## src/rtl/bounds_pkg.sv

```systemverilog
// Shared types for the bounds-tracking record writer: command ops, error codes,
// the queued record format and the FSM state encoding.
package bounds_pkg;

   typedef enum logic [1:0] {
      SET_FIRST = 2'd0,
      SET_LAST  = 2'd1,
      SET_SIZE  = 2'd2,
      ABORT     = 2'd3
   } cmd_op_e;

   typedef enum logic [1:0] {
      NONE         = 2'd0,
      NO_FIRST     = 2'd1,
      INVERTED     = 2'd2,
      ZERO_OR_WRAP = 2'd3
   } err_code_e;

   typedef enum logic {
      IDLE       = 1'b0,
      HAVE_FIRST = 1'b1
   } wr_state_e;

   typedef struct packed {
      logic [31:0] first;
      logic [31:0] last;
      logic        is_big;
   } bounds_rec_t;

   localparam logic [31:0] DEFAULT_BIG_BYTES = 32'd4096;

   // Byte length (last-first+1) > big_bytes, folded so it never needs 33 bits.
   function automatic logic range_is_big(input logic [31:0] first,
                                         input logic [31:0] last,
                                         input logic [31:0] big_bytes);
      return (last - first) >= big_bytes;
   endfunction

endpackage

```

## src/rtl/bounds_rec_fifo.sv

```systemverilog
// Synchronous record FIFO; extra pointer bit separates full from empty.
module bounds_rec_fifo
   import bounds_pkg::*;
#(
   parameter int unsigned DEPTH = 4
) (
   input  logic        clk_i,
   input  logic        rst_i,
   input  logic        push_i,
   input  bounds_rec_t data_i,
   input  logic        pop_i,
   output bounds_rec_t data_o,
   output logic        full_o,
   output logic        empty_o
);

   localparam int unsigned AW = (DEPTH > 1) ? $clog2(DEPTH) : 1;

   bounds_rec_t    mem_q [DEPTH];
   logic [AW:0]    wr_ptr_q;
   logic [AW:0]    rd_ptr_q;
   logic           do_push;
   logic           do_pop;

   assign empty_o = (wr_ptr_q == rd_ptr_q);
   assign full_o  = (wr_ptr_q[AW] != rd_ptr_q[AW]) &&
                    (wr_ptr_q[AW-1:0] == rd_ptr_q[AW-1:0]);
   assign do_push = push_i & ~full_o;
   assign do_pop  = pop_i & ~empty_o;
   assign data_o  = mem_q[rd_ptr_q[AW-1:0]];

   always_ff @(posedge clk_i or posedge rst_i) begin
      if (rst_i) begin
         wr_ptr_q <= '0;
         rd_ptr_q <= '0;
         for (int unsigned i = 0; i < DEPTH; i++) begin
            mem_q[i] <= '0;
         end
      end else begin
         if (do_push) begin
            mem_q[wr_ptr_q[AW-1:0]] <= data_i;
            wr_ptr_q <= wr_ptr_q + {{AW{1'b0}}, 1'b1};
         end
         if (do_pop) begin
            rd_ptr_q <= rd_ptr_q + {{AW{1'b0}}, 1'b1};
         end
      end
   end

endmodule

```

## src/rtl/bounds_record_writer.sv

```systemverilog
// Descriptor assembler: validates first/last/size commands, queues bounds
// records and streams them to the circular buffer with error accounting.
module bounds_record_writer
   import bounds_pkg::*;
#(
   parameter int unsigned FIFO_DEPTH = 4,
   parameter logic [31:0] BIG_BYTES  = DEFAULT_BIG_BYTES,
   parameter int unsigned CNT_W      = 16
) (
   input  logic             clk_i,
   input  logic             rst_i,
   input  logic             cmd_valid_i,
   output logic             cmd_ready_o,
   input  logic [1:0]       cmd_op_i,
   input  logic [31:0]      cmd_data_i,
   input  logic             wr_ready_i,
   output logic             en_write_o,
   output logic             rec_valid_o,
   output logic [31:0]      addr_first_o,
   output logic [31:0]      addr_last_o,
   output logic             is_big_o,
   output logic             busy_o,
   output logic             err_o,
   output logic [1:0]       err_code_o,
   output logic [CNT_W-1:0] rec_count_o,
   output logic [CNT_W-1:0] drop_count_o
);

   wr_state_e        state_q, state_d;
   logic [31:0]      first_q, first_d;
   logic             err_q, err_d;
   err_code_e        err_code_q, err_code_d;
   logic [CNT_W-1:0] rec_cnt_q, drop_cnt_q;
   bounds_rec_t      hold_q;

   logic             accept;
   logic             push;
   bounds_rec_t      push_rec;
   bounds_rec_t      head;
   bounds_rec_t      head_out;
   logic             full, empty, pop;
   logic [32:0]      size_last;

   assign cmd_ready_o = ~full;
   assign accept      = cmd_valid_i & ~full;
   assign pop         = ~empty & wr_ready_i;
   assign en_write_o  = pop;
   assign rec_valid_o = ~empty;
   assign busy_o      = (state_q == HAVE_FIRST) | ~empty;
   assign err_o       = err_q;
   assign err_code_o  = err_code_q;
   assign rec_count_o  = rec_cnt_q;
   assign drop_count_o = drop_cnt_q;

   // Head is held at the last popped record while the queue is empty.
   assign head_out     = empty ? hold_q : head;
   assign addr_first_o = head_out.first;
   assign addr_last_o  = head_out.last;
   assign is_big_o     = head_out.is_big;

   assign size_last = {1'b0, first_q} + {1'b0, cmd_data_i} - 33'd1;

   always_comb begin
      state_d    = state_q;
      first_d    = first_q;
      err_d      = 1'b0;
      err_code_d = err_code_q;
      push       = 1'b0;
      push_rec   = '0;
      if (accept) begin
         unique case (cmd_op_e'(cmd_op_i))
            SET_FIRST: begin
               first_d = cmd_data_i;
               state_d = HAVE_FIRST;
            end
            SET_LAST: begin
               state_d = IDLE;
               if (state_q != HAVE_FIRST) begin
                  err_d      = 1'b1;
                  err_code_d = NO_FIRST;
               end else if (cmd_data_i < first_q) begin
                  err_d      = 1'b1;
                  err_code_d = INVERTED;
               end else begin
                  push           = 1'b1;
                  push_rec.first = first_q;
                  push_rec.last  = cmd_data_i;
               end
            end
            SET_SIZE: begin
               state_d = IDLE;
               if (state_q != HAVE_FIRST) begin
                  err_d      = 1'b1;
                  err_code_d = NO_FIRST;
               end else if ((cmd_data_i == '0) || size_last[32]) begin
                  err_d      = 1'b1;
                  err_code_d = ZERO_OR_WRAP;
               end else begin
                  push           = 1'b1;
                  push_rec.first = first_q;
                  push_rec.last  = size_last[31:0];
               end
            end
            default: state_d = IDLE;
         endcase
      end
      push_rec.is_big = range_is_big(push_rec.first, push_rec.last, BIG_BYTES);
   end

   always_ff @(posedge clk_i or posedge rst_i) begin
      if (rst_i) begin
         state_q    <= IDLE;
         first_q    <= '0;
         err_q      <= 1'b0;
         err_code_q <= NONE;
         drop_cnt_q <= '0;
      end else begin
         state_q    <= state_d;
         first_q    <= first_d;
         err_q      <= err_d;
         err_code_q <= err_code_d;
         if (err_d && (drop_cnt_q != '1)) begin
            drop_cnt_q <= drop_cnt_q + CNT_W'(1);
         end
      end
   end

   always_ff @(posedge clk_i or posedge rst_i) begin
      if (rst_i) begin
         rec_cnt_q <= '0;
         hold_q    <= '0;
      end else if (pop) begin
         hold_q <= head;
         if (rec_cnt_q != '1) begin
            rec_cnt_q <= rec_cnt_q + CNT_W'(1);
         end
      end
   end

   bounds_rec_fifo #(
      .DEPTH (FIFO_DEPTH)
   ) u_fifo (
      .clk_i   (clk_i),
      .rst_i   (rst_i),
      .push_i  (push),
      .data_i  (push_rec),
      .pop_i   (pop),
      .data_o  (head),
      .full_o  (full),
      .empty_o (empty)
   );

endmodule

```

## config.mk

```make
export PLATFORM = ihp-sg13g2
export DESIGN_NAME = bounds_record_writer
export DESIGN_NICKNAME = d
export VERILOG_FILES = /design/src/rtl/bounds_pkg.sv /design/src/rtl/bounds_rec_fifo.sv /design/src/rtl/bounds_record_writer.sv
export SDC_FILE = /design/constraint.sdc
export NUM_CORES = 1
export LEC_CHECK = 0
export BUFFER_PORTS_ARGS = -buffer_cell sg13g2_buf_2
export CORE_ASPECT_RATIO = 0.7
export CORE_UTILIZATION = 35
export CTS_CLUSTER_DIAMETER = 80
export CTS_CLUSTER_SIZE = 4
export DETAILED_ROUTE_END_ITERATION = 16
export PLACE_DENSITY = 0.59
export SLEW_MARGIN = 20
export SYNTH_ARGS = -nofsm -noshare
export SYNTH_HDL_FRONTEND = slang
export SYNTH_SLANG_ARGS = --single-unit
export TNS_END_PERCENT = 100
```

## constraint.sdc

```tcl
create_clock -name clk_i -period 8.37 [get_ports clk_i]
set_input_delay 1.674 -clock clk_i [delete_from_list [all_inputs] [get_ports clk_i]]
set_output_delay 1.674 -clock clk_i [all_outputs]
set_load 0.005 [all_outputs]
```

==> results.sh, run 1 <==
export IMPL_hold_viol=0
export IMPL_slew_headroom_pct=64.9
export IMPL_synth_comb_area_leader="simple AND/OR/NAND/NOR gates"
export IMPL_setup_viol_count_final=0
export IMPL_drt_total_wl_um=108000
export IMPL_io_pins=142
export IMPL_min_delay_worst_endpoint="err_code_o[0]$_DFFE_PP0P_"
export IMPL_wl_metal3_um=55500
export IMPL_grt_max_degree=17
export IMPL_ys_seq_area_share_pct=41.7
export IMPL_synthMuxAreaShare_pct=15.7
export IMPL_synth_area_leaders="dfrbpq_1, mux2_1, o21ai_1"
export IMPL_yosys_area_top_type="dfrbpq_1"
export IMPL_antenna_found_initial=0
export IMPL_cts_buffers=119
export IMPL_hp_start="err_code_o[0]$_DFFE_PP0P_"
export IMPL_drv_cap=0
export IMPL_insertion_delay_ns=0.35
export IMPL_drc_errors=0
export IMPL_synth_distinct_cells=40
export IMPL_dieWidth_um=472
export IMPL_max_freq_mhz=162
export IMPL_routedWlPerCell_um=35.4
export IMPL_cp_required_ns=8.58
export IMPL_p_leak_nw=5300
export IMPL_fillers=7959
export IMPL_setup_tns_ns=0
export IMPL_place_gp_congestion=0.516
export IMPL_ys_warn_count=1
export IMPL_r2r_end="u_fifo.mem_q[65]$_DFFE_PP0P_"
export IMPL_multi_input_area_sq_mm=0.0238
export IMPL_yosys_area_share_simple_pct=17.2
export IMPL_clock_sinks=399
export IMPL_critical_path_class="in2reg"
export IMPL_holdWs_ns=0.280
export IMPL_failed_checks="fanout limit"
export IMPL_fanout_violations=1
export IMPL_dp_final_hpwl_um=85800
export IMPL_worst_ir_drop_vdd_uv=3920
export IMPL_grt_pass1_vias=22300
export IMPL_clkSlewWorstSetupHoldPaths_ns=0.02
export IMPL_first_iter_violations=1040
export IMPL_period_share_pct=74.0
export IMPL_cts_tree="built"
export IMPL_crit_path_start_kind="primary input"
export IMPL_clock_path_buffers=3
export IMPL_area_delta_synth_final_pct=13.3
export IMPL_period_needed_ns=6.19
export IMPL_wl_metal4_um=2800
export IMPL_powerDensity_mw_per_mm2=167
export IMPL_clock_skew_ns=0.0159
export IMPL_drive_gt1_share_pct=10.4
export IMPL_grt_pass1_wl_um=162000
export IMPL_antenna_cells=0
export IMPL_start_util_pct=35.5
export IMPL_synth_nets=2850
export IMPL_synth_area_sq_mm=0.0469
export IMPL_timing_final_max_slew_violations=0
export IMPL_core_area_sq_mm=0.132
export IMPL_synth_xor_area_share_pct=4.61
export IMPL_final_nets=3090
export IMPL_reg2regPathDepth=23
export IMPL_hold_path_depth=2
export IMPL_synth_seq_cells=399
export IMPL_status="complete, but fails checks"
export IMPL_synthCells=2812
export IMPL_die_h_um=341
export IMPL_gr_total_overflow=0
export IMPL_cts_setup_buffers=0
export IMPL_endpoint_kind="flop"
export IMPL_rows=80
export IMPL_hp_class="reg2reg"
export IMPL_worstReg2RegStart="first_q[19]$_DFFE_PP0P_"
export IMPL_critPathMaxFanout=8
export IMPL_htree_levels=4
export IMPL_taps=0
export IMPL_die_area_sq_mm=0.161
export IMPL_cts_root_buf="buf_16"
export IMPL_grt_setup_unrepaired="false"
export IMPL_num_vias=21600
export IMPL_synth_compound_area_share_pct=13.3
export IMPL_placed_cells=2931
export IMPL_numPortBuffers=141
export IMPL_yosysTopAreaCellShare_pct=41.7
export IMPL_syn_avg_cell_area_sq_um=16.7
export IMPL_arrival_ns=6.40
export IMPL_ant_nets=0
export IMPL_grt_usage_pct=8.56
export IMPL_wl_metal2_um=50100
export IMPL_via_per_inst=7.04
export IMPL_cts_hold_buf=0
export IMPL_seq_area_sq_mm=0.0195
export IMPL_cts_resized=0
export IMPL_fin_cells=3066
export IMPL_first_pass_iters=5
export IMPL_tightestPinTransition_ns=0.880
export IMPL_r2r_slack_ns=3.32
kinds of logic (layout without fill, tap and decap cells):
| family | count (synthesis) | after routing |
|---|---|---|
| flip-flops | 399 | 399 |
| AND/OR/NAND/NOR | 923 | 923 |
| buffers and inverters | 395 | 649 |
| XOR/XNOR | 149 | 149 |
| AO/OA/AOI/OAI | 611 | 611 |
| multiplexers | 335 | 335 |
layout make-up:
class                           count  share of cell area (%)
Sequential cell                   399                    36.8
Clock inverter                      6                  0.0717
Inverter                           78                   0.816
Multi-Input combinational cell   2018                    44.9
Clock buffer                      129                    11.0
Timing Repair Buffer              436                    6.44
metal layers:
| layer | up-vias | GRT usage [%] | part of all wire, % |
|---|---|---|---|
| Metal5 | - | 0 | 0.082 |
| Metal4 | 8 | 0.142 | 2.6 |
| Metal1 | 10700 | - | - |
| Metal2 | 10400 | 18.2 | 46 |
| Metal3 | 445 | 16.0 | 51 |
worst max-delay path, cell delays in order:
cell and delay, ns:
buf_2 0.10, buf_1 0.24, or2_1 0.20, o21ai_1 0.10, a22oi_1 0.09, nor3_1 0.41
a21oi_2 0.24, o21ai_1 0.20, nand3_1 0.34, nand2_1 0.19, buf_1 0.19, buf_1 0.23
nand2_2 0.21, a22oi_1 0.32, nand4_1 0.29, a221oi_1 0.22, o21ai_1 0.11, nor4_1 0.18
a221oi_1 0.13, a21o_1 0.17, a221oi_1 0.13, mux2_1 0.17, and4_1 0.18, a22oi_1 0.05
sequential cells by signal, indices dropped and copies added, names as in the netlist:
name and flops:
u_fifo.mem_q 260, err_code_o 2, u_fifo.wr_ptr_q 3, first_q 32, state_q 1, drop_count_o 16, rec_count_o 16, hold_q 65
u_fifo.rd_ptr_q 3, err_o 1
through the flow:
step	instance area (sq um)	utilization, %	worst slack, ns	power (mW)
floorplan	46900	-	3.11	5.31
global placement	47200	35.8	2.25	5.82
detailed placement	47200	35.8	2.06	5.82
CTS	53100	40.2	2.40	8.87
global route	53100	40.2	1.85	9.23
finish	53100	40.2	2.18	8.89
Yosys cell counts, drive strengths merged:
| master | number |
|---|---|
| a21o | 59 |
| a21oi | 110 |
| a221oi | 65 |
| a22oi | 52 |
| and2 | 37 |
| and3 | 16 |
| and4 | 18 |
| buf | 317 |
| dfrbpq | 399 |
| inv | 78 |
| mux2 | 270 |
| mux4 | 65 |
| nand2 | 357 |
| nand2b | 41 |
| nand3 | 64 |
| nand3b | 8 |
| nand4 | 30 |
| nor2 | 150 |
| nor2b | 30 |
| nor3 | 63 |
| nor4 | 41 |
| o21ai | 325 |
| or2 | 44 |
| or3 | 13 |
| or4 | 11 |
| xnor2 | 107 |
| xor2 | 42 |
report_power, final:
part	internal (mW)	total [mW]	switching [mW]
sequential	2.88	3.02	0.139
combinational	1.27	2.83	1.56
clock	2.23	3.04	0.807
cells in the final DEF (no fill, tap or decap), types with 52 or more instances in the layout:
cell type,netlist,layout
nand2_1,351,351
xnor2_1,107,107
buf_2,79,141
a21o_1,59,59
buf_1,177,295
mux4_1,65,65
nand3_1,64,64
nor2_1,139,139
dfrbpq_1,399,399
a221oi_1,65,65
o21ai_1,325,325
nor3_1,58,58
mux2_1,269,269
buf_16,0,129
a22oi_1,52,52
a21oi_1,102,102
inv_1,74,76
how the worst max path moves through the flow:
stage	start	end	slack, ns	cells after the start
floorplan	rst_i	drop_count_o[0]$_DFFE_PP0P_	3.11	1
global placement	cmd_data_i[5]	u_fifo.mem_q[65]$_DFFE_PP0P_	2.25	24
detailed placement	cmd_data_i[5]	u_fifo.mem_q[65]$_DFFE_PP0P_	2.06	24
CTS	cmd_data_i[5]	u_fifo.mem_q[65]$_DFFE_PP0P_	2.40	24
global route	cmd_data_i[5]	u_fifo.mem_q[65]$_DFFE_PP0P_	1.85	24
finish	cmd_data_i[5]	u_fifo.mem_q[65]$_DFFE_PP0P_	2.18	24
(Power assumes the default switching activity.)
==> run 2: changes to the inputs <==
- ABC_AREA: default -> 1
- PLACE_DENSITY: 0.59 -> 0.58
- clock period: 8.37 -> 6.1 ns (I/O delays scaled with it)
==> run 2 against run 1 <==
  * Register-to-register slack lost 2.2 ns
  * Largest cell class is now flip-flops and latches
  * The run still ends with fanout limit unresolved
  * Final cell count grew 5.3%
  * Wire length shrank 17%
  * Combinational power shrank 2%
==> results.sh, run 2 <==
export IMPL_gr_usage_metal4_pct=0.0413
export IMPL_arrival_ns=5.87
export IMPL_drt_total_wl_um=89600
export IMPL_ys_flop_type="dfrbpq_1"
export IMPL_critPathMaxStageDelay_ns=0.19
export IMPL_clock_path_buffers=3
export IMPL_die_area_sq_mm=0.142
export IMPL_layout_commonest_cell="o21ai_1"
export IMPL_insertion_delay_ns=0.35
export IMPL_metal3_usage_pct=15.1
export IMPL_crit_path_start_kind="primary input"
export IMPL_place_gp_congestion=0.461
export IMPL_core_area_sq_mm=0.116
export IMPL_die_h_um=321
export IMPL_io_pins=142
export IMPL_grt_max_degree=17
export IMPL_slew_headroom_pct=81.5
export IMPL_start_util_pct=35.3
export IMPL_routedWlPerCell_um=27.8
export IMPL_dieWidth_um=443
export IMPL_holdWs_ns=0.282
export IMPL_worst_ir_drop_vdd_uv=4070
export IMPL_area_delta_synth_final_pct=18.4
export IMPL_grt_pass1_wl_um=137000
export IMPL_critical_path_class="in2reg"
export IMPL_r2r_slack_ns=1.12
export IMPL_synth_distinct_cells=37
export IMPL_slowest_stage="o21ai_1"
export IMPL_min_delay_worst_endpoint="u_fifo.mem_q[233]$_DFFE_PP0P_"
export IMPL_dp_final_hpwl_um=70600
export IMPL_period_share_pct=92.7
export IMPL_setup_tns_ns=0
export IMPL_cts_setup_buffers=0
export IMPL_synthTopCellsByCount="o21ai_1, nand2_1, dfrbpq_1"
export IMPL_drv_cap=0
export IMPL_drive_gt1_share_pct=13.8
export IMPL_hold_viol=0
export IMPL_htree_levels=4
export IMPL_worstReg2RegStart="first_q[2]$_DFFE_PP0P_"
export IMPL_synthCells=2860
export IMPL_gr_total_overflow=0
export IMPL_fillers=7088
export IMPL_fanout_violations=1
export IMPL_hp_class="reg2reg"
export IMPL_taps=0
export IMPL_largest_reg_flops=260
export IMPL_reg_top3="u_fifo.mem_q (260), hold_q (65), first_q (32)"
export IMPL_failed_checks="fanout limit"
export IMPL_numPortBuffers=141
export IMPL_final_util_pct=41.8
export IMPL_antenna_found_initial=1
export IMPL_endpoint_kind="flop"
export IMPL_design_area_sq_mm=0.0483
export IMPL_cts_buffers=117
export IMPL_syn_avg_cell_area_sq_um=14.3
export IMPL_ys_seq_area_share_pct=47.9
export IMPL_clkSlewWorstSetupHoldPaths_ns=0.02
export IMPL_status="complete, but fails checks"
export IMPL_clock_sinks=399
export IMPL_yosys_area_top_type="dfrbpq_1"
export IMPL_layout_common_cells="o21ai_1, nand2_1, dfrbpq_1"
export IMPL_ys_warn_count=1
export IMPL_first_iter_violations=981
export IMPL_largest_register="u_fifo.mem_q"
export IMPL_grt_usage_pct=8.11
export IMPL_via_per_inst=5.98
export IMPL_r2r_end="u_fifo.mem_q[130]$_DFFE_PP0P_"
export IMPL_p_leak_nw=4510
export IMPL_hold_path_depth=2
export IMPL_period_needed_ns=5.65
export IMPL_critPathMaxFanout=5
export IMPL_ant_nets=0
export IMPL_cp_common_cell="nand2_2"
export IMPL_yosysTopAreaCellShare_pct=47.9
export IMPL_max_freq_mhz=177
export IMPL_hp_start="u_fifo.mem_q[233]$_DFFE_PP0P_"
export IMPL_synth_most_common_cell="o21ai_1"
export IMPL_drc_errors=0
export IMPL_synth_area_sq_mm=0.0408
export IMPL_powerDensity_mw_per_mm2=232
export IMPL_antenna_cells=0
export IMPL_cts_tree="built"
export IMPL_final_nets=3254
export IMPL_cp_required_ns=6.32
export IMPL_rows=75
export IMPL_p_total_mw=11.2
export IMPL_cts_root_buf="buf_16"
export IMPL_timing_final_max_slew_violations=0
export IMPL_tightestPinTransition_ns=0.464
export IMPL_first_pass_iters=5
export IMPL_dpl_cell_area_sq_mm=0.0424
export IMPL_reg2regPathDepth=57
export IMPL_synth_nets=2898
export IMPL_clock_skew_ns=0.0236
export IMPL_grt_pass1_vias=20400
export IMPL_synth_seq_cells=399
export IMPL_use_metal2_pct=17.5
export IMPL_grt_busiest_layer="Metal2"
export IMPL_num_vias=19300
export IMPL_setup_viol_count_final=0
export IMPL_synth_area_leaders="dfrbpq_1, o21ai_1, nand2_1"
[run 2: worst max path at each step]
stage | start | endpoint | slack (ns) | cells past startpoint
3_3_place_gp | cmd_data_i[4] | u_fifo.mem_q[130]$_DFFE_PP0P_ | 0.11 | 69
3_5_place_dp | cmd_data_i[1] | u_fifo.mem_q[130]$_DFFE_PP0P_ | 0.13 | 70
4_1_cts | cmd_data_i[1] | u_fifo.mem_q[130]$_DFFE_PP0P_ | 0.51 | 70
5_1_grt | cmd_data_i[3] | u_fifo.mem_q[130]$_DFFE_PP0P_ | -0.003 | 69
2_1_floorplan | cmd_data_i[3] | u_fifo.mem_q[0]$_DFFE_PP0P_ | 0.66 | 73
6_report | cmd_data_i[1] | u_fifo.mem_q[130]$_DFFE_PP0P_ | 0.45 | 58
[run 2: cell families (layout without fill, tap and decap cells)]
family	after synthesis	in the layout	synth area share, %
AND/OR/NAND/NOR	1161	1161	23.2
AO/OA/AOI/OAI	731	731	16.7
buffers and inverters	460	827	8.28
flip-flops	399	399	47.9
XOR/XNOR	106	106	3.77
multiplexers	3	3	0.133
[run 2: area by class of cell]
class / count / area (sq um) / share of cell area, %
Timing Repair Buffer: 463 / 3690 / 7.65
Inverter: 234 / 1310 / 2.71
Multi-Input combinational cell: 2001 / 17900 / 37.0
Sequential cell: 399 / 19500 / 40.5
Clock inverter: 1 / 5.44 / 0.0113
Clock buffer: 129 / 5850 / 12.1
[run 2: per-layer routing]
layer | routed length (um) | vias to the layer above
Metal4 | 1420 | 2
Metal1 | - | 10300
Metal5 | 8 | -
Metal3 | 45100 | 164
Metal2 | 43100 | 8807
[run 2: timing repair]
action	CTS	global route
hold buffers	0	0
setup endpoints to repair	0	4
gates resized for setup	0	2
[run 2: worst max-delay path: cells and delay by family]
| kind | cells | cell delay (ns) |
|---|---|---|
| AND/OR/NAND/NOR | 46 | 3.23 |
| AO/OA/AOI/OAI | 8 | 1.08 |
| buffers and inverters | 3 | 0.24 |
| XOR/XNOR | 1 | 0.07 |
[run 2: power by group]
part           switching [mW]  internal [mW]
clock                    1.10           3.05
combinational            1.78           1.00
sequential              0.171           4.12
total                    3.05           8.17
[run 2: metrics by stage]
stage / cells / setup WS (ns)
final: 3227 / 0.446
after global routing: 3227 / -0.00337
after global placement: 3097 / 0.106
after detailed placement: 3097 / 0.133
after CTS: 3227 / 0.508
after floorplan: 2860 / 0.665
==> run 3: changes to the inputs <==
- ABC_AREA: 1 -> default
- PLACE_DENSITY: 0.58 -> 0.57
==> run 3 against run 2 <==
  * The run still ends with fanout limit unresolved
  * Sequential cell count did not move
  * Maximum frequency rose by 5.9%
  * First-iteration DRC count rose by 17%
  * Sequential share of layout area fell by 3.8 points
  * Clock skew fell by 0.0039 ns
  * Die area rose by 13%
  * Clock-buffer cell count did not move
  * Combinational power rose by 40%
  * Total power rose by 8.7%
  * Final cell count fell by 4.1%
  * Worst hold slack got worse by 0.0025 ns
  * Global-route usage rose by 0.74 points
  * Critical path type unchanged
  * Critical endpoint is now u_fifo.mem_q[65]$_DFFE_PP0P_
  * Largest power group is now clock
==> results.sh, run 3 (same netlist as run 1, synthesis figures left out) <==
export IMPL_grt_max_degree=17
export IMPL_timing_final_max_slew_violations=0
export IMPL_via_per_inst=7.09
export IMPL_fin_cells=3094
export IMPL_hp_start="u_fifo.mem_q[99]$_DFFE_PP0P_"
export IMPL_routedWlPerCell_um=36.1
export IMPL_place_gp_congestion=0.520
export IMPL_clock_skew_ns=0.0198
export IMPL_first_iter_violations=1151
export IMPL_layout_commonest_cell="dfrbpq_1"
export IMPL_layout_common_cells="dfrbpq_1, nand2_1, o21ai_1"
export IMPL_antenna_found_initial=0
export IMPL_drt_total_wl_um=112000
export IMPL_area_delta_synth_final_pct=13.8
export IMPL_final_util_pct=40.4
export IMPL_gr_total_overflow=0
export IMPL_intPower_mw=8.75
export IMPL_first_pass_iters=5
export IMPL_insertion_delay_ns=0.35
export IMPL_reg_top3="u_fifo.mem_q (260), hold_q (65), first_q (32)"
export IMPL_drc_errors=0
export IMPL_slew_headroom_pct=72.1
export IMPL_worst_slack_ns=0.759
export IMPL_clock_sinks=399
export IMPL_critical_path_class="in2reg"
export IMPL_cts_setup_buffers=0
export IMPL_die_area_sq_mm=0.161
export IMPL_grt_pass1_wl_um=169000
export IMPL_htree_levels=4
export IMPL_drv_cap=0
export IMPL_powerDensity_mw_per_mm2=229
export IMPL_endpoint_kind="flop"
export IMPL_numPortBuffers=141
export IMPL_arrival_ns=5.55
export IMPL_cts_tree="built"
export IMPL_failed_checks="fanout limit"
export IMPL_core_area_sq_mm=0.132
export IMPL_pwr_share_clk_pct=34.2
export IMPL_max_freq_mhz=187
export IMPL_cts_resized=0
export IMPL_status="complete, but fails checks"
export IMPL_hold_viol=0
export IMPL_worstReg2RegStart="first_q[11]$_DFFE_PP0P_"
export IMPL_cp_common_cell="a221oi_1"
export IMPL_placed_cells=2959
export IMPL_setup_viol_count_final=0
export IMPL_period_share_pct=87.6
export IMPL_power_share_combinational_pct=31.8
export IMPL_cp_buffers_inverters=4
export IMPL_cts_root_buf="buf_16"
export IMPL_p_seq_share_pct=34.0
export IMPL_dp_final_hpwl_um=89400
export IMPL_rows=80
export IMPL_cp_required_ns=6.31
export IMPL_clock_path_buffers=3
export IMPL_die_h_um=341
export IMPL_largest_register="u_fifo.mem_q"
export IMPL_tightestPinTransition_ns=0.700
export IMPL_taps=0
export IMPL_switching_share_pct=28.2
export IMPL_clkSlewWorstSetupHoldPaths_ns=0.02
export IMPL_period_needed_ns=5.34
export IMPL_cts_hold_buf=0
export IMPL_p_total_mw=12.2
export IMPL_ant_nets=0
export IMPL_antenna_cells=0
export IMPL_dieWidth_um=472
export IMPL_drive_gt1_share_pct=10.5
export IMPL_final_nets=3118
export IMPL_grt_usage_pct=8.85
export IMPL_cts_buffers=119
export IMPL_grt_setup_unrepaired="false"
export IMPL_slowest_stage="nand3_1"
export IMPL_setup_tns_ns=0
export IMPL_start_util_pct=35.5
export IMPL_largest_reg_flops=260
export IMPL_p_sw_mw=3.45
export IMPL_crit_path_start_kind="primary input"
export IMPL_critPathMaxStageDelay_ns=0.32
export IMPL_worstPathCellList="buf_2 > buf_1 > xnor2_1 > mux2_1 > a221oi_1 > a221oi_1 > buf_1 > nand2_1 > o21ai_1 > nand3_1 > nand2_1 > buf_1 > nand2_2 > a22oi_1 > nand4_1 > a221oi_1 > o21ai_1 > nor4_1 > a221oi_1 > a21o_1 > a221oi_1 > mux2_1 > and4_1 > a22oi_1"
export IMPL_hp_class="reg2reg"
export IMPL_startpoint="cmd_data_i[11]"
export IMPL_io_pins=142
export IMPL_grt_pass1_vias=22900
export IMPL_num_vias=21900
export IMPL_fanout_violations=1
export IMPL_post_place_ws_ns=0.571
export IMPL_critPathMaxFanout=8
export IMPL_p_leak_nw=5290
export IMPL_worst_ir_drop_vdd_uv=7650
export IMPL_cp_top_family="compound AO/OA/AOI/OAI gates"
run 3: cell types whose count changed in the layout (fill, tap and decap cells not counted), moves of 42 or more:
cell	before	now
a21oi_1	60	102
mux2_1	3	269
a21o_1	2	59
or2_1	1	44
xnor2_1	61	107
mux4_1	0	65
inv_1	223	76
nand2_1	589	351
a221oi_1	3	65
nor2_1	215	139
nand2_2	100	6
o21ai_1	592	325
run 3: stage by stage:
stage | area, sq um | hold slack [ns]
after floorplan | 46900 | 0.262
after global placement | 47500 | 0.271
after detailed placement | 47500 | 0.275
after CTS | 53300 | 0.282
after global routing | 53300 | 0.292
final | 53300 | 0.280
run 3: path summary, 6_finish.rpt:
path                       slack [ns]                            end  cells past startpoint
hold reg to reg                  0.28   u_fifo.mem_q[99]$_DFFE_PP0P_                      2
max in group asynchronous        3.49         hold_q[19]$_DFFE_PP0P_                      8
setup / recovery                 0.76   u_fifo.mem_q[65]$_DFFE_PP0P_                     24
min in group asynchronous        1.14  u_fifo.mem_q[165]$_DFFE_PP0P_                      2
hold / removal                   0.28   u_fifo.mem_q[99]$_DFFE_PP0P_                      2
setup reg to reg                 1.41   u_fifo.mem_q[65]$_DFFE_PP0P_                     23
run 3: power groups by stage:
stage,Sequential (mW),Clock [mW],Combinational (mW)
after floorplan,4.07,0,3.21
after global placement,4.16,0,3.78
after detailed placement,4.18,0,3.82
after CTS,4.15,4.19,3.85
after global routing,4.19,4.31,4.19
final,4.15,4.17,3.88
run 3: final cells by class:
cell class,count,area [sq um]
inverters,78,434
clock buffers,129,5850
multi-input cells,2018,23800
flip-flops and latches,399,19500
repair buffers,464,3640
clock inverters,6,38.1
fillers,7974,78700
run 3: worst min-delay path, delay by kind of cell (launching register included):
family          cells  cell delay [ns]
compound gates      1             0.04
flops               1             0.17
simple gates        1             0.04
run 3: layer usage:
layer   global-route usage, %  vias up  wire length, um
Metal5                      0        -              135
Metal4                  0.289       19             3530
Metal3                   15.9      521            54700
Metal2                   19.5    10600            53300
Metal1                      -    10800                -
